Note: the PDK is modified. The flow below ran on IHP SG13G2 with a modified .lib file, in which the cells' delays, pin capacitances and power were randomly rescaled. The results are therefore not those of the original IHP SG13G2. The other PDK files (.lef, .gds, wire RC) are unchanged.

### config.mk
export PLATFORM = ihp-sg13g2
export DESIGN_NAME = cbus_arbiter
export DESIGN_NICKNAME = d
export VERILOG_FILES = /design/src/rtl/common_pkg.sv /design/src/rtl/cbus_arbiter_rr_priority_encoder.sv /design/src/rtl/cbus_arbiter.sv
export SDC_FILE = /design/constraint.sdc
export NUM_CORES = 1
export LEC_CHECK = 0
export ABC_AREA = 1
export BUFFER_PORTS_ARGS = -buffer_cell sg13g2_buf_2
export CAP_MARGIN = 5
export CORE_AREA = 24 24 165 168
export CTS_CLUSTER_DIAMETER = 150
export CTS_CLUSTER_SIZE = 8
export DETAILED_ROUTE_END_ITERATION = 6
export DIE_AREA = 0 0 189 192
export LIB_FILES = /design/modified/sg13g2_stdcell_typ_1p20V_25C.lib
export MAX_ROUTING_LAYER = Metal4
export PLACE_DENSITY = 0.72
export SYNTH_ARGS = -nofsm -noshare
export SYNTH_HDL_FRONTEND = slang
export SYNTH_SLANG_ARGS = --single-unit
### constraint.sdc
create_clock -name clk -period 1.3 [get_ports clk]
set_clock_uncertainty 0.05 [all_clocks]
set_input_delay 0.13 -clock clk [delete_from_list [all_inputs] [get_ports clk]]
set_output_delay 0.13 -clock clk [all_outputs]
set_load 0.01 [all_outputs]
### src/rtl/common_pkg.sv
// common: cbus request/response types and the MLEN/MSIZE/AXI_BURST encodings shared
// by the cache-side blocks (caches, arbiters, cbus-to-AXI bridge).
package common;
  typedef logic [2:0] msize_t;
  localparam msize_t MSIZE1 = 3'd0;
  localparam msize_t MSIZE2 = 3'd1;
  localparam msize_t MSIZE4 = 3'd2;
  localparam msize_t MSIZE8 = 3'd3;
  typedef logic [3:0] mlen_t;
  localparam mlen_t MLEN1  = 4'd0;
  localparam mlen_t MLEN2  = 4'd1;
  localparam mlen_t MLEN4  = 4'd3;
  localparam mlen_t MLEN8  = 4'd7;
  localparam mlen_t MLEN16 = 4'd15;
  typedef logic [1:0] axi_burst_t;
  localparam axi_burst_t AXI_BURST_FIXED = 2'd0;
  localparam axi_burst_t AXI_BURST_INCR  = 2'd1;
  localparam axi_burst_t AXI_BURST_WRAP  = 2'd2;
  typedef struct packed {
    logic        valid;
    logic        is_write;
    msize_t      size;
    logic [31:0] addr;
    logic [7:0]  strobe;
    logic [63:0] data;
    mlen_t       len;
    axi_burst_t  burst;
  } cbus_req_t;
  typedef struct packed {
    logic        ready;
    logic        last;
    logic [63:0] data;
  } cbus_resp_t;
  // Grant index wide enough for the largest arbiter; narrower arbiters truncate.
  localparam int ARB_MAX_INPUTS = 8;
  typedef logic [$clog2(ARB_MAX_INPUTS)-1:0] arb_idx_t;
endpackage

### src/rtl/cbus_arbiter_rr_priority_encoder.sv
// rr_priority_encoder: first set bit of valid scanning from ptr upward, modulo N.
module rr_priority_encoder #(
  parameter int N = 2,
  parameter int IW = $clog2(N)
) (
  input  logic [N-1:0]  valid,
  input  logic [IW-1:0] ptr,
  output logic          found,
  output logic [IW-1:0] idx
);
  logic [2*N-1:0] dbl;
  logic [N-1:0]   rot;
  logic [IW-1:0]  off;
  logic [IW:0]    sum;
  always_comb begin
    dbl = {valid, valid} >> ptr;
    rot = dbl[N-1:0];
    off = '0;
    for (int k = N-1; k >= 0; k--) if (rot[k]) off = IW'(k);
    sum = {1'b0, ptr} + {1'b0, off};
    found = |valid;
    idx = sum >= (IW+1)'(N) ? IW'(sum - (IW+1)'(N)) : sum[IW-1:0];
  end
endmodule

### src/rtl/cbus_arbiter.sv
// cbus_arbiter: round-robin arbiter granting one cbus master a whole burst (until
// ready && last) and routing the memory-side response back to that master only.
module cbus_arbiter
  import common::*;
#(
  parameter int NUM_INPUTS = 2
) (
  input  logic       clk,
  input  logic       reset,
  input  cbus_req_t  ireqs [NUM_INPUTS],
  output cbus_resp_t iresps [NUM_INPUTS],
  output cbus_req_t  oreq,
  input  cbus_resp_t oresp
);
  localparam int IW = $clog2(NUM_INPUTS);
  typedef logic [IW-1:0] idx_t;
  typedef enum logic {IDLE, BUSY} state_t;
  state_t state;
  idx_t sel, ptr, win;
  logic found;
  logic [NUM_INPUTS-1:0] valid;
  always_comb begin
    valid = '0;
    for (int i = 0; i < NUM_INPUTS; i++) valid[i] = ireqs[i].valid;
  end
  rr_priority_encoder #(.N(NUM_INPUTS)) u_enc (
    .valid(valid),
    .ptr(ptr),
    .found(found),
    .idx(win)
  );
  always_ff @(posedge clk) begin
    if (reset) begin
      state <= IDLE;
      sel <= '0;
      ptr <= '0;
    end else if (state == IDLE) begin
      if (found) begin
        sel <= win;
        state <= BUSY;
      end
    end else if (oresp.ready && oresp.last) begin
      state <= IDLE;
      ptr <= sel == idx_t'(NUM_INPUTS-1) ? '0 : sel + idx_t'(1);
    end
  end
  // Request and response paths are pure muxes so beats see no added latency.
  always_comb begin
    oreq = state == BUSY ? ireqs[sel] : '0;
    for (int i = 0; i < NUM_INPUTS; i++)
      iresps[i] = (state == BUSY && sel == idx_t'(i)) ? oresp : '0;
  end
  // A granted master must keep valid up to and including its ready && last beat.
  a_hold_valid: assert property (@(posedge clk) disable iff (reset)
    state == BUSY |-> ireqs[sel].valid);
endmodule

### ihp-sg13g2_excerpts/config.mk
# Excerpt of ihp-sg13g2/config.mk
# The design's config.mk overrides what is set with ?=.
export DONT_USE_CELLS += \
sg13g2_lgcp_1 \
sg13g2_sighold \
sg13g2_slgcp_1 \
sg13g2_dfrbp_2
export MIN_ROUTING_LAYER    ?= Metal2
export MAX_ROUTING_LAYER    ?= Metal5
### ihp-sg13g2_excerpts/tech.lef
# Excerpt of ihp-sg13g2/lef/sg13g2_tech.lef
LAYER Metal2
  TYPE ROUTING ;
  DIRECTION VERTICAL ;
  PITCH 0.48 ;
  WIDTH 0.20 ;
END Metal2
LAYER Metal3
  TYPE ROUTING ;
  DIRECTION HORIZONTAL ;
  PITCH 0.42 ;
  WIDTH 0.20 ;
END Metal3
LAYER Metal4
  TYPE ROUTING ;
  DIRECTION VERTICAL ;
  PITCH 0.48 ;
  WIDTH 0.20 ;
END Metal4
LAYER Metal5
  TYPE ROUTING ;
  DIRECTION HORIZONTAL ;
  PITCH 0.42 ;
  WIDTH 0.20 ;
END Metal5
# Excerpt of ihp-sg13g2/lef/sg13g2_stdcell.lef
SITE CoreSite
  CLASS CORE ;
  SIZE 0.48 BY 3.78 ;
END CoreSite
### ihp-sg13g2_excerpts/setRC.tcl
# Excerpt of ihp-sg13g2/setRC.tcl
# kohm/um and pF/um, for estimates until the routed wires are extracted.
set_layer_rc -layer Metal2 -resistance 2.53519E-03 -capacitance 1.69121E-04
set_layer_rc -layer Metal3 -resistance 1.54329E-03 -capacitance 1.82832E-04
set_layer_rc -layer Metal4 -resistance 6.31424E-04 -capacitance 1.66454E-04
set_layer_rc -layer Metal5 -resistance 6.84051E-04 -capacitance 8.57431E-05
set_wire_rc -signal -resistance 2.07259E-03 -capacitance 1.73072E-04
set_wire_rc -clock -resistance 2.48603E-03 -capacitance 1.44812E-04
### ihp-sg13g2_excerpts/modified/cells.lib
/* modified .lib (not the original values) */
/* An excerpt, not the whole library; the values are the modified ones that the flow read. Cells:
   for some kinds of gate, the type with the most total area after synthesis of run 1. Some cells of
   the worst setup path after synthesis of run 1 are included. Some of that path's arcs have their
   delay table, with only the index points near the path's slews and loads. Of an arc's conditions,
   only those that set its delay on the path are kept. The other tables are samples, cut to their
   first index points. Everything else is left out. */
/* /design/modified/sg13g2_stdcell_typ_1p20V_25C.lib (modified) */
library (sg13g2_stdcell_typ_1p20V_25C) {
  delay_model : table_lookup;
  capacitive_load_unit (1,pf);
  leakage_power_unit : "1pW";
  time_unit : "1ns";
  voltage_unit : "1V";
  nom_voltage : 1.2;
  power_lut_template (POWER_7x7ds1) {
    variable_1 : input_transition_time;
    variable_2 : total_output_net_capacitance;
  }
  lu_table_template (TIMING_DELAY_7x7ds1) {
    variable_1 : input_net_transition;
    variable_2 : total_output_net_capacitance;
  }
  cell (sg13g2_a21oi_1) {
    area : 9.072;
    cell_leakage_power : 74.41;
    pin (Y) {
      direction : "output";
      function : "!((A1*A2)+B1)";
      timing () {
        related_pin : "A1";
        timing_sense : negative_unate;
        timing_type : combinational;
        cell_rise (TIMING_DELAY_7x7ds1) {
          index_1 ("0.0186, 0.0966, 0.174");
          index_2 ("0.001, 0.0234, 0.039");
          values ( \
            "0.0243933, 0.0929256, 0.139743", \
            "0.0377769, 0.109804, 0.156842", \
            "0.045103, 0.123995, 0.171631" \
          );
        }
      }
    }
    pin (A1) {
      direction : "input";
      capacitance : 0.00322489;
    }
    pin (A2) {
      direction : "input";
      capacitance : 0.00326295;
    }
    pin (B1) {
      direction : "input";
      capacitance : 0.00307977;
    }
  }
  cell (sg13g2_buf_16) {
    area : 45.36;
    cell_leakage_power : 1122.17;
    pin (X) {
      direction : "output";
      function : "A";
    }
    pin (A) {
      direction : "input";
      capacitance : 0.0172204;
    }
  }
  cell (sg13g2_buf_8) {
    area : 23.5872;
    pin (X) {
      direction : "output";
      function : "A";
      timing () {
        related_pin : "A";
        timing_sense : positive_unate;
        timing_type : combinational;
        cell_rise (TIMING_DELAY_7x7ds1) {
          index_1 ("0.0186, 0.0966");
          index_2 ("0.001, 0.1872");
          values ( \
            "0.0296113, 0.0682168", \
            "0.0496496, 0.0888784" \
          );
        }
      }
    }
    pin (A) {
      direction : "input";
      capacitance : 0.00865144;
    }
  }
  cell (sg13g2_dfrbpq_1) {
    area : 48.9888;
    cell_leakage_power : 285.889;
    pin (Q) {
      direction : "output";
      function : "IQ";
      timing () {
        related_pin : "CLK";
        timing_sense : non_unate;
        timing_type : rising_edge;
        cell_rise (TIMING_DELAY_7x7ds1) {
          index_1 ("0.0186, 0.0966");
          index_2 ("0.001, 0.0234");
          values ( \
            "0.0890978, 0.126287", \
            "0.110513, 0.14803" \
          );
        }
      }
    }
    pin (CLK) {
      direction : "input";
      capacitance : 0.00285277;
    }
    pin (D) {
      direction : "input";
      capacitance : 0.00146221;
    }
    pin (RESET_B) {
      direction : "input";
      capacitance : 0.00523926;
    }
    ff (IQ,IQN) {
      clear : "RESET_B'";
      clocked_on : "CLK";
      next_state : "D";
    }
  }
  cell (sg13g2_inv_1) {
    area : 5.4432;
    cell_leakage_power : 47.8824;
    pin (Y) {
      direction : "output";
      function : "!(A)";
      timing () {
        related_pin : "A";
        timing_sense : negative_unate;
        timing_type : combinational;
        cell_rise (TIMING_DELAY_7x7ds1) {
          index_1 ("0.0186, 0.0966, 0.174");
          index_2 ("0.001, 0.0234");
          values ( \
            "0.0199478, 0.08235", \
            "0.0386384, 0.123558", \
            "0.0479755, 0.156199" \
          );
        }
      }
      internal_power () {
        related_pin : "A";
        rise_power (POWER_7x7ds1) {
          index_1 ("0.0186, 0.0966");
          index_2 ("0.001, 0.0234");
          values ( \
            "0.00229274, 0.00294832", \
            "0.00229206, 0.00258338" \
          );
        }
      }
    }
    pin (A) {
      direction : "input";
      capacitance : 0.00344094;
    }
  }
  cell (sg13g2_nand2_2) {
    area : 10.8864;
    cell_leakage_power : 89.9332;
    pin (Y) {
      direction : "output";
      function : "!(A*B)";
      timing () {
        related_pin : "A";
        timing_sense : negative_unate;
        timing_type : combinational;
        cell_fall (TIMING_DELAY_7x7ds1) {
          index_1 ("0.0186, 0.0966");
          index_2 ("0.001, 0.0468");
          values ( \
            "0.0194313, 0.0899409", \
            "0.0340649, 0.118919" \
          );
        }
      }
    }
    pin (A) {
      direction : "input";
      capacitance : 0.00665403;
    }
    pin (B) {
      direction : "input";
      capacitance : 0.00679862;
    }
  }
  cell (sg13g2_nor2_1) {
    area : 7.2576;
    cell_leakage_power : 52.2418;
    pin (Y) {
      direction : "output";
      function : "!(A+B)";
      internal_power () {
        related_pin : "B";
        rise_power (POWER_7x7ds1) {
          index_1 ("0.0186, 0.0966");
          index_2 ("0.001, 0.0234, 0.039");
          values ( \
            "0.00208262, 0.00247215, 0.00247449", \
            "0.00200484, 0.002236, 0.00226911" \
          );
        }
      }
    }
    pin (A) {
      direction : "input";
      capacitance : 0.00331434;
    }
    pin (B) {
      direction : "input";
      capacitance : 0.00318178;
    }
  }
  cell (sg13g2_nor2b_2) {
    area : 12.7008;
    pin (Y) {
      direction : "output";
      function : "!(A+!B_N)";
      timing () {
        related_pin : "B_N";
        timing_sense : positive_unate;
        timing_type : combinational;
        cell_rise (TIMING_DELAY_7x7ds1) {
          index_1 ("0.0186, 0.0966");
          index_2 ("0.001, 0.0468");
          values ( \
            "0.0494911, 0.134809", \
            "0.0734479, 0.15884" \
          );
        }
      }
    }
    pin (A) {
      direction : "input";
      capacitance : 0.0061821;
    }
    pin (B_N) {
      direction : "input";
      capacitance : 0.00292171;
    }
  }
  cell (sg13g2_o21ai_1) {
    area : 9.072;
    cell_leakage_power : 70.9184;
    pin (Y) {
      direction : "output";
      function : "!((A1+A2)*B1)";
      timing () {
        related_pin : "B1";
        timing_sense : negative_unate;
        timing_type : combinational;
        when : "(!A1 * A2)";
        cell_rise (TIMING_DELAY_7x7ds1) {
          index_1 ("0.0186, 0.0966");
          index_2 ("0.001, 0.0234, 0.039");
          values ( \
            "0.0212312, 0.084129, 0.126482", \
            "0.0404935, 0.119277, 0.162552" \
          );
        }
      }
      internal_power () {
        related_pin : "B1";
        rise_power (POWER_7x7ds1) {
          index_1 ("0.0186, 0.0966, 0.174");
          index_2 ("0.001, 0.0234");
          values ( \
            "0.00188149, 0.00245205", \
            "0.0017111, 0.00218983", \
            "0.00187584, 0.00202912" \
          );
        }
      }
    }
    pin (A1) {
      direction : "input";
      capacitance : 0.00316926;
    }
    pin (A2) {
      direction : "input";
      capacitance : 0.00314016;
    }
    pin (B1) {
      direction : "input";
      capacitance : 0.00301705;
    }
  }
  cell (sg13g2_tiehi) {
    area : 7.2576;
    cell_leakage_power : 36.5816;
    pin (L_HI) {
      direction : "output";
      function : "1";
    }
  }
}
# results with the modified .lib
# [Cells and area after synthesis of run 1, for the excerpt's cell types]
[synth_cell_usage] cell_type="o21ai_1" count=115 total_area_um2=1043.3
[synth_cell_usage] cell_type="inv_1" count=182 total_area_um2=990.7
[synth_cell_usage] cell_type="nor2_1" count=92 total_area_um2=667.7
[synth_cell_usage] cell_type="nand2_2" count=51 total_area_um2=555.2
[synth_cell_usage] cell_type="buf_16" count=10 total_area_um2=453.6
[synth_cell_usage] cell_type="buf_8" count=8 total_area_um2=188.7
[synth_cell_usage] cell_type="dfrbpq_1" count=3 total_area_um2=147.0
[synth_cell_usage] cell_type="a21oi_1" count=3 total_area_um2=27.2
[synth_cell_usage] cell_type="nor2b_2" count=1 total_area_um2=12.7
[synth_cell_usage] cell_type="tiehi" count=1 total_area_um2=7.3
[synth_cell_usage] cell_type="types not in the excerpt (11)" count=138 total_area_um2=1248.3
[synth_cell_usage] cell_type="total" count=604 total_area_um2=5341.6

# [Slew, load and delay along the worst setup path after synthesis of run 1]
# OpenSTA, ideal clock, no wires.
[synth_launch] path_type="flip-flop to output port" launch_clock_arrival_ns=0.0000
[synth_path_arcs] cell_type="dfrbpq_1" arc="CLK to Q" edge_in_out="rise to rise" input_transition_ns=0.0000 fanout=5 load_pF=0.0202 cell_delay_ns=0.1159 out_arrival_ns=0.1159
[synth_path_arcs] cell_type="nor2b_2" arc="B_N to Y" edge_in_out="rise to rise" input_transition_ns=0.0519 fanout=1 load_pF=0.0088 cell_delay_ns=0.0742 out_arrival_ns=0.1901
[synth_path_arcs] cell_type="buf_8" arc="A to X" edge_in_out="rise to rise" input_transition_ns=0.0367 fanout=8 load_pF=0.0977 cell_delay_ns=0.0544 out_arrival_ns=0.2445
[synth_path_arcs] cell_type="buf_16" arc="A to X" edge_in_out="rise to rise" input_transition_ns=0.0327 fanout=10 load_pF=0.1050 cell_delay_ns=0.0442 out_arrival_ns=0.2887
[synth_path_arcs] cell_type="buf_16" arc="A to X" edge_in_out="rise to rise" input_transition_ns=0.0214 fanout=10 load_pF=0.0676 cell_delay_ns=0.0374 out_arrival_ns=0.3261
[synth_path_arcs] cell_type="nand2_2" arc="A to Y" edge_in_out="rise to fall" input_transition_ns=0.0163 fanout=1 load_pF=0.0029 cell_delay_ns=0.0220 out_arrival_ns=0.3480
[synth_path_arcs] cell_type="o21ai_1" arc="B1 to Y" edge_in_out="fall to rise" input_transition_ns=0.0150 fanout=1 load_pF=0.0100 cell_delay_ns=0.0453 out_arrival_ns=0.3934
[synth_capture] arrival_ns=0.3934 required_time_ns=1.1200 setup_slack_ns=0.7266

# results with the modified .lib
==> metrics, run 1 <==
Distinct cells, synth 21; syn avg cell area slightly below 9 µm²; initial core utilization 0.2716; Total Routing Usage GR 0.1580; Die Span X between 150 and 200 µm; synth cell count leaders inv_1 (182), o21ai_1 (115), nor2_1 (92); H-tree levels 1; pre-CTS WS 0.3997 ns; max-fanout violation count 0; Psw 718.7 µW; TAP cells 0; critical path required time around 1.1 ns; Leakage about 440 nW; chip height ~190 µm; Worst Hold Class in -> reg; hpwl dp 30970 µm; clock root cell buf_8; I/O pin count 545; dpl cells approximately 1.2k; Peak VDD IR slightly below 0.003 V; Synth top area share 0.1953; CTS tree done; cts repair resizes 0; Row Count 37; status complete, no violations; RSZ-0062 raised after global routing false; crit path capture type output pin; ANT nets after route 0; Avg WL per Cell between 20 and 30 µm; Placer Congestion 0.8503; area delta synth->final 86.58%; antenna violations before repair 0; Worst setup SP type register; Non-Filler Instances approximately 1.2k; Fin. Hold Viols 0; Synth Register Bits 3; Flop pwr share 0.089; main flop type after synthesis dfrbpq_1; Final WS setup approximately 0.35 ns; first-pass GRT wire length between 40000 and 50000 µm; P_int around 1.3 mW; crit-path max FO 8; largest area contributor in the netlist o21ai_1; Worst slew margin 0.9330; combinational fraction of design power 0.751; postcts setup bufs 0; max-cap viol count 0; share of layout cells above drive strength 1 0.5475; Setup CP Type reg -> out; Final Max Tran Viols 0; hold slack a little over 0.09 ns; final WL approximately 33000 µm; post-synthesis sequential area ratio 0.02751; clk slew on worst S/H paths around 0.01 ns; CTS hold repair buffers 0; worst endpoint data arrival time about 0.77 ns; Worst Tran Pin Value 0.1679 ns; Fillers 1303; Mapped Area 5342 µm²; WHS Path Cells 2; total core area just under 20000 µm²; Residual DRC 0; clock sink count 3; overall power 1.987 mW; Max Freq between 1000 and 1500 MHz; final setup vio count 0; largest cells by area after synthesis o21ai_1 (20%), inv_1 (19%), nor2_1 (13%), nand2_2 (10%), nand2_1 (9.2%); via density per instance between 4 and 5; DIE AREA between 30000 and 40000 µm²; count of input and output buffers approximately 540; grt total ovfl 0; via count 5412; Sw Share 0.3617; yosys synthesis warning count 1; setup TNS 0 ns; fin nets around 1.5k; Diodes inserted 0; Tcrit/Tclk final 0.7308; final worst path period need 0.9500 ns; P per Cell Area about 200 nW/µm²; Longest Clk Path Bufs 2; largest net degree at the start of global routing 9; cts bufs inserted 3; initial DRC count between 200 and 300; Clk pwr share 0.160; Skew-Pair Late Insertion Delay 0.06 ns; dominant cell by count in the synthesized netlist inv_1; Mapped Cells around 600; number of cells on the worst reg-to-reg path 5; vias in the first global route roughly 5.2k; TritonRoute pass-1 iters 4
[worst paths after layout]
path	startpoint	to	slack, ns
worst min-delay path	reset	ptr	0.09
worst max register to register	state	sel	0.70
worst max-delay path	state	oreq[111]	0.35
worst min register to register	ptr	ptr	0.11
[layout make-up]
cell class | instances | area, µm² | area share
flip-flops and latches | 3 | 147.0 | 0.01475
repair buffers | 608 | 5407 | 0.5425
multi-input cells | 377 | 3302 | 0.3313
tie cells | 3 | 21.77 | 0.002185
inverters | 183 | 1009 | 0.1012
clock buffers | 4 | 79.83 | 0.008010
[flip-flops by register name, summed over array words and instances, names as in the netlist]
| name | count |
|---|---|
| ptr | 1 |
| sel | 1 |
| state | 1 |
[layer usage]
metal,up-vias,wire length [µm],global-route usage
Metal1,2863,-,-
Metal2,2412,16040,0.2638
Metal3,137,16070,0.1977
Metal4,0,1143,0
Metal5,-,0,-
[metrics by stage]
stage                     utilization  area, µm²
after global routing           0.5067       9967
after detailed placement       0.5026       9887
final                          0.5067       9967
after global placement         0.5026       9887
after CTS                      0.5067       9967
after floorplan                     -       5356
[layout by cell type (no fill, tap or decap), types with 2 or more instances in the layout]
cell type	synthesis	final
nor2_2	40	40
nand2_1	68	68
dfrbpq_1	3	3
nor2b_1	2	2
tiehi	1	3
buf_8	8	3
nor2_1	92	92
buf_2	13	549
nand2_2	51	51
nor3_1	2	2
a21oi_1	3	3
inv_1	182	182
o21ai_1	115	115
buf_1	2	60
[critical path: stages, from the launching register on]
cell	delay, ns
dfrbpq_1	0.13
nor2b_2	0.18
buf_1	0.11
buf_1	0.11
nand2_2	0.04
o21ai_1	0.07
buf_2	0.07
[power by group through the flow]
stage / registers [mW] / clock network (mW) / logic, mW
2_1_floorplan: 0.177 / 0 / 0.735
3_3_place_gp: 0.177 / 0 / 1.48
4_1_cts: 0.177 / 0.320 / 1.49
5_1_grt: 0.178 / 0.331 / 1.60
6_report: 0.177 / 0.317 / 1.49
3_5_place_dp: 0.177 / 0 / 1.49
[cells by family after synthesis]
kind of cell           synth area share
and+or+nand+nor                  0.4178
buffers and inverters            0.3529
AOI/OAI and AO/OA                0.2004
DFF                             0.02751
other                          0.001359
Note: power is estimated with default switching activity, not from simulation.
==> run 2: changes to the inputs <==
--- a/config.mk
+++ b/config.mk
@@ -5,17 +5,18 @@
 export SDC_FILE = /design/constraint.sdc
 export NUM_CORES = 1
 export LEC_CHECK = 0
-export ABC_AREA = 1
+export ABC_AREA = 0
 export BUFFER_PORTS_ARGS = -buffer_cell sg13g2_buf_2
 export CAP_MARGIN = 5
-export CORE_AREA = 24 24 165 168
+export CORE_ASPECT_RATIO = 2
+export CORE_MARGIN = 24
+export CORE_UTILIZATION = 29
 export CTS_CLUSTER_DIAMETER = 150
 export CTS_CLUSTER_SIZE = 8
 export DETAILED_ROUTE_END_ITERATION = 6
-export DIE_AREA = 0 0 189 192
 export LIB_FILES = /design/modified/sg13g2_stdcell_typ_1p20V_25C.lib
 export MAX_ROUTING_LAYER = Metal4
-export PLACE_DENSITY = 0.72
+export PLACE_DENSITY = 0.79
 export SYNTH_ARGS = -nofsm -noshare
 export SYNTH_HDL_FRONTEND = slang
 export SYNTH_SLANG_ARGS = --single-unit
==> constraint.sdc (replaced) <==
create_clock -name clk -period 0.8 [get_ports clk]
set_clock_uncertainty 0.05 [all_clocks]
set_input_delay 0.08 -clock clk [delete_from_list [all_inputs] [get_ports clk]]
set_output_delay 0.08 -clock clk [all_outputs]
set_load 0.01 [all_outputs]
# results with the modified .lib
==> run 2 against run 1 <==
- die area shrank 5.0%
- combinational power is 77% higher
- worst setup slack lost 0.28 ns
- clock power increased by 63%
- via count shrank 10%
- highest routed layer unchanged
- core utilization up 6.0 points
- first-iteration DRC count increased by 20%
- critical path depth down 1
- worst hold slack lost 0.046 ns
- total power rose by 73%
- synthesized cell count decreased by 30%
- sequential power is 62% higher
- largest cell class unchanged
==> metrics, run 2 <==
Die Span X 143.8 µm (-24%); dpl cells 997 (-15%); cts repair resizes 0 (unchanged); Avg WL per Cell 33.50 µm (+19%); Row Count 50 (+35%); status complete, no violations; Synth top area share 0.4226 (+0.2273); total core area 18050 µm² (-8.2%); fin nets 1300 (-12%); Synth Register Bits 3 (unchanged); ANT nets after route 0 (unchanged); initial core utilization 0.2949 (+0.02331); via count 4873 (-10%); Diodes inserted 0 (unchanged); largest cells by area after synthesis and2_1 (42%), mux2_1 (39%), buf_8 (9.7%), dfrbpq_1 (2.8%), buf_2 (1.7%); via density per instance 4.868 (+6.0%); dominant cell by count in the synthesized netlist and2_1; hold slack 0.04444 ns (-0.04616 ns); clk slew on worst S/H paths 0.01 ns (about the same); fin util 0.5666 (+0.05995); post-synthesis sequential area ratio 0.02761 (+0.00009397); chip height 239.6 µm (+25%); syn avg cell area 12.61 µm² (+43%); H-tree levels 1 (unchanged); Worst Tran Pin Value 0.1677 ns (-0.0002849 ns); R2R Setup Slk 0.27 ns (-0.43 ns); Total Routing Usage GR 0.1667 (+0.008679); CTS tree done; setup TNS 0 ns (unchanged); TritonRoute pass-1 iters 6 (+2); Placer Congestion 0.8545 (+0.49%); clock sink count 3 (unchanged); main flop type after synthesis dfrbpq_1; Longest Clk Path Bufs 2 (unchanged); Peak VDD IR 0.003977 V (+37%); worst endpoint data arrival time 0.60 ns (-0.17 ns); clock root cell buf_8; Setup CP Type reg -> out; I/O pin count 545 (unchanged); largest area contributor in the netlist and2_1; vias in the first global route 4799 (-7.4%); Max Freq between 1000 and 1500 MHz; cts bufs inserted 3 (unchanged); crit-path max FO 8 (unchanged); crit path capture type output pin; Tcrit/Tclk final 0.9110; Placed Area 10150 µm² (+2.7%); Fin. Hold Viols 0 (unchanged); worst-path cell chain buf_1, buf_1, mux2_1, and2_1, buf_2; final setup vio count 0 (unchanged); Final Max Tran Viols 0 (unchanged); max incr delay on CP 0.14 ns (-0.04 ns); Mapped Area 5323 µm² (-0.34%); number of cells on the worst reg-to-reg path 5 (unchanged); grt total ovfl 0 (unchanged); DIE AREA 34460 µm² (-5.0%); RSZ-0062 raised after global routing false; largest net degree at the start of global routing 9 (unchanged); final WL 33530 µm (+0.84%); antenna violations before repair 0 (unchanged); commonest non-fill, non-tap cell in the layout buf_2; postcts setup bufs 0 (unchanged); Hold EP sel; Reg-to-Reg Start state; final worst path period need ~0.73 ns; Worst slew margin 0.9331 (about the same); critical path required time 0.67 ns (-0.45 ns); initial DRC count 354 (+20%); Worst Hold Class in -> reg; Mapped Cells 422 (-30%); max-cap viol count 0 (unchanged); count of input and output buffers 544 (unchanged); yosys synthesis warning count 1 (unchanged); WHS Path Cells 2 (unchanged); Worst setup SP type register; TAP cells 0 (unchanged); synth cell count leaders and2_1 (248), mux2_1 (115), buf_8 (22); cell mode on critical path buf_1; slowest cell on the critical path buf_1; P per Cell Area 336.6 nW/µm² (+69%); hpwl dp 31430 µm (+1.5%); Leakage 382.1 nW (-14%); largest registers ptr x1, sel x1, state x1; Non-Filler Instances 1001 (-15%); CTS hold repair buffers 0 (unchanged); max-fanout violation count 0 (unchanged); first-pass GRT wire length 43010 µm (-1.5%); Final Cell Area 10230 µm² (+2.6%); area delta synth->final 92.16%; Residual DRC 0 (unchanged); most frequent cells in the layout buf_2 (555), and2_1 (248), mux2_1 (115); Distinct cells, synth 16 (-24%); Skew-Pair Late Insertion Delay 0.06 ns (about the same); HP Start reset; r2r endpoint sel; share of layout cells above drive strength 1 0.5634 (+0.01590)
==> run 2: cell count changes after synthesis, sizes merged <==
cell,before,now
nand2,119,0
nand3,1,0
nand3b,1,0
and3,0,1
and2,0,248
a22oi,0,1
nand2b,1,2
nor2,132,2
a21oi,3,1
o21ai,115,0
inv,183,0
buf,40,43
mux2,0,115
==> run 2: kinds of logic after synthesis <==
kind of cell	share of synthesized area
AOI/OAI and AO/OA	0.003742
buffers and inverters	0.1350
DFF	0.02761
muxes	0.3920
other	0.001363
and+or+nand+nor	0.4404
==> run 2: per-stage QoR <==
stage / total power [mW] / setup slack (ns)
final: 3.443 / 0.07121
after global placement: 2.893 / 0.1452
after global routing: 3.620 / 0.03060
after detailed placement: 2.921 / 0.1331
after CTS: 3.450 / 0.06730
after floorplan: 1.512 / 0.2892
==> run 2: where the power goes <==
group	switching [mW]	internal [mW]
Sequential	0.00634	0.281
Clock	0.0719	0.445
Combinational	0.982	1.66
Total	1.06	2.38
==> run 2: area by class of cell <==
cell class,instances,area (µm²)
Clock buffer,4,79.83
Fill cell,1115,7824
Tie cell,3,21.77
Timing Repair Buffer,616,5530
Multi-Input combinational cell,375,4451
Sequential cell,3,147.0
==> run 2: layer usage <==
layer	wire, µm	share of wire	GRT usage
Metal5	0	0	-
Metal4	808	0.024	0.0005246
Metal3	16340	0.49	0.2034
Metal2	16380	0.49	0.2871
==> run 2: worst max path at each step <==
stage	startpoint	end	slack (ns)	cells past startpoint
detailed placement	sel	oreq[106]	0.13	5
CTS	sel	oreq[106]	0.07	5
global placement	sel	oreq[114]	0.15	5
floorplan	sel	oreq[76]	0.29	5
finish	sel	oreq[106]	0.07	5
global route	sel	oreq[104]	0.03	5
==> run 2: worst max-delay path, delay by kind of cell (launching register included) <==
kind	cells	cell delay, ns
buf+inv	3	0.26
flops	1	0.13
mux	1	0.10
simple gates	1	0.05
==> run 3: changes to the inputs <==
--- a/config.mk
+++ b/config.mk
@@ -5,7 +5,7 @@
 export SDC_FILE = /design/constraint.sdc
 export NUM_CORES = 1
 export LEC_CHECK = 0
-export ABC_AREA = 0
+export ABC_AREA = 1
 export BUFFER_PORTS_ARGS = -buffer_cell sg13g2_buf_2
 export CAP_MARGIN = 5
 export CORE_ASPECT_RATIO = 2
# results with the modified .lib
==> run 3 against run 2 <==
- fmax is 0.83% higher
- via count increased by 11%
- count of clock-buffer cells in the layout unchanged
- combinational power fell by 3%
- sequential share of layout area about the same
- non-clock buffer count increased by 2
- worst hold slack worse by 0.0028 ns
- total power fell by 2.5%
- first-iteration DRC count down 14%
- sequential power hardly changed
- sequential cell count unchanged
- largest cell class unchanged
==> metrics, run 3 (synthesis gave the netlist of run 1 again) <==
Metal3 WL 17160 µm (+5.0%); slowest cell on the critical path dfrbpq_1; grt total ovfl 0 (unchanged); Skew-Pair Late Insertion Delay 0.06 ns (about the same); share of layout cells above drive strength 1 0.5648 (+0.001378); Worst Hold Class in -> reg; Clk pwr share 0.153 (+0.003); count of input and output buffers 544 (unchanged); crit path capture type output pin; Fin. Hold Viols 0 (unchanged); WHS Path Cells 2 (unchanged); first-pass GRT wire length 43300 µm (+0.67%); Fillers 1164 (+4.4%); RSZ-0062 raised after global routing false; initial DRC count 306 (-14%); max-cap viol count 0 (unchanged); most frequent cells in the layout buf_2 (558), inv_1 (182), o21ai_1 (115); P_int 2.183 mW (-8.3%); fin nets 1487 (+14%); Leakage 371.7 nW (-2.7%); worst path bufs/invs 4 (+1); Residual DRC 0 (unchanged); hpwl dp 30800 µm (-2.0%); clk slew on worst S/H paths 0.01 ns (about the same); via density per instance 4.547 (-6.6%); wl on Metal2 14730 µm (-10%); Levels on crit path 6 (+1); DR WL Metal4 1029 µm (+27%); cell mode on critical path buf_1; H-tree levels 1 (unchanged); Longest Clk Path Bufs 2 (unchanged); Psw 1.173 mW (+11%); total core area 18050 µm² (unchanged); Worst slew margin 0.9467 (+0.01355); commonest non-fill, non-tap cell in the layout buf_2; clock root cell buf_8; area delta synth->final 91.92%; Worst Tran Pin Value 0.1337 ns (-0.03398 ns); TAP cells 0 (unchanged); largest net degree at the start of global routing 9 (unchanged); P per Cell Area 327.4 nW/µm² (-2.7%); crit-path max FO 8 (unchanged); I/O pin count 545 (unchanged); final WL 32920 µm (-1.8%); Total Routing Usage GR 0.1659 (-0.0008078); Placer Congestion 0.8089 (-5.3%); area of the multi-input gates 3302 µm² (-26%); largest registers ptr x1, sel x1, state x1; status complete, no violations; vias in the first global route 5218 (+8.7%); combinational fraction of design power 0.761 (-0.005); cts bufs inserted 3 (unchanged); Diodes inserted 0 (unchanged); Final Max Tran Viols 0 (unchanged); CTS tree done; Sw Share 0.3494 (+0.04141); ANT nets after route 0 (unchanged); number of cells on the worst reg-to-reg path 6 (+1); hold slack 0.04162 ns (-0.002822 ns); max-fanout violation count 0 (unchanged); worst-path cell chain nand2_2, buf_4, buf_1, buf_1, o21ai_1, buf_2; TritonRoute pass-1 iters 4 (-2); Row Count 50 (unchanged); critical path's top delay family buffers and inverters; initial core utilization 0.2959 (+0.001005); max incr delay on CP 0.14 ns (about the same); Die Span X 144.0 µm (+0.11%); worst endpoint data arrival time 0.59 ns (about the same); DIE AREA 34540 µm² (+0.25%); Worst setup SP type register; final worst path period need 0.7228 ns (-0.005976 ns); Peak VDD IR 0.005714 V (+44%); critical path required time 0.67 ns (about the same); final setup vio count 0 (unchanged); antenna violations before repair 0 (unchanged); Flop pwr share 0.086 (+0.003); via count 5402 (+11%); Sequential Area 147.0 µm² (unchanged); Tcrit/Tclk final 0.9035 (-0.007470); CTS hold repair buffers 0 (unchanged); setup TNS 0 ns (unchanged); Max Freq 1383 MHz (+0.83%); Setup CP Type reg -> out; chip height 239.9 µm (+0.14%); Avg WL per Cell 27.71 µm (-17%); clock sink count 3 (unchanged)
run 3: cell types whose count changed in the layout (fill, tap and decap cells not counted), sizes merged, moves of 2 or more:
cell	previous run	this run
inv	0	183
o21ai	0	115
nand2	0	119
mux2	115	0
nor2	2	132
a21oi	1	3
and2	248	0
buf	620	622
run 3: final timing paths:
kind / startpoint / end / slack [ns]
min reg2reg: ptr / ptr / 0.13
max: sel / oreq[106] / 0.08
max reg2reg: sel / sel / 0.25
min: reset / ptr / 0.04
run 3: power groups by stage:
stage	Sequential [mW]	Clock [mW]	Combinational, mW
global route	0.289	0.526	2.74
floorplan	0.287	0	1.19
finish	0.288	0.513	2.56
global placement	0.288	0	2.51
CTS	0.288	0.516	2.54
detailed placement	0.289	0	2.53
run 3: area by class of cell:
| cell class | count | area share |
|---|---|---|
| multi-input combinational | 377 | 0.3221 |
| tie | 3 | 0.002124 |
| clock buffer | 4 | 0.007788 |
| inverter | 183 | 0.09841 |
| timing repair buffer | 618 | 0.5552 |
| sequential | 3 | 0.01434 |
run 3: per-layer routing:
metal / up-vias / part of all wire / track usage
Metal5: - / 0 / -
Metal4: 0 / 0.031 / 0
Metal3: 139 / 0.52 / 0.2176
Metal2: 2375 / 0.45 / 0.2673
Metal1: 2888 / - / -
run 3: what timing repair did:
item	4_1_cts	5_1_grt
setup buffers	0	3
gates resized for setup	0	0
setup endpoints to repair	0	59
run 3: per-stage QoR:
| step | utilization | setup slack (ns) | cells | instance area (µm²) | total power [mW] |
|---|---|---|---|---|---|
| 6_report | 0.5678 | 0.07719 | 1188 | 10250 | 3.357 |
| 4_1_cts | 0.5653 | 0.01602 | 1185 | 10210 | 3.343 |
| 5_1_grt | 0.5678 | 0.02016 | 1188 | 10250 | 3.551 |
| 3_5_place_dp | 0.5609 | 0.08454 | 1181 | 10130 | 2.820 |
| 3_3_place_gp | 0.5609 | 0.1032 | 1181 | 10130 | 2.794 |
| 2_1_floorplan | - | 0.2766 | 606 | 5356 | 1.482 |
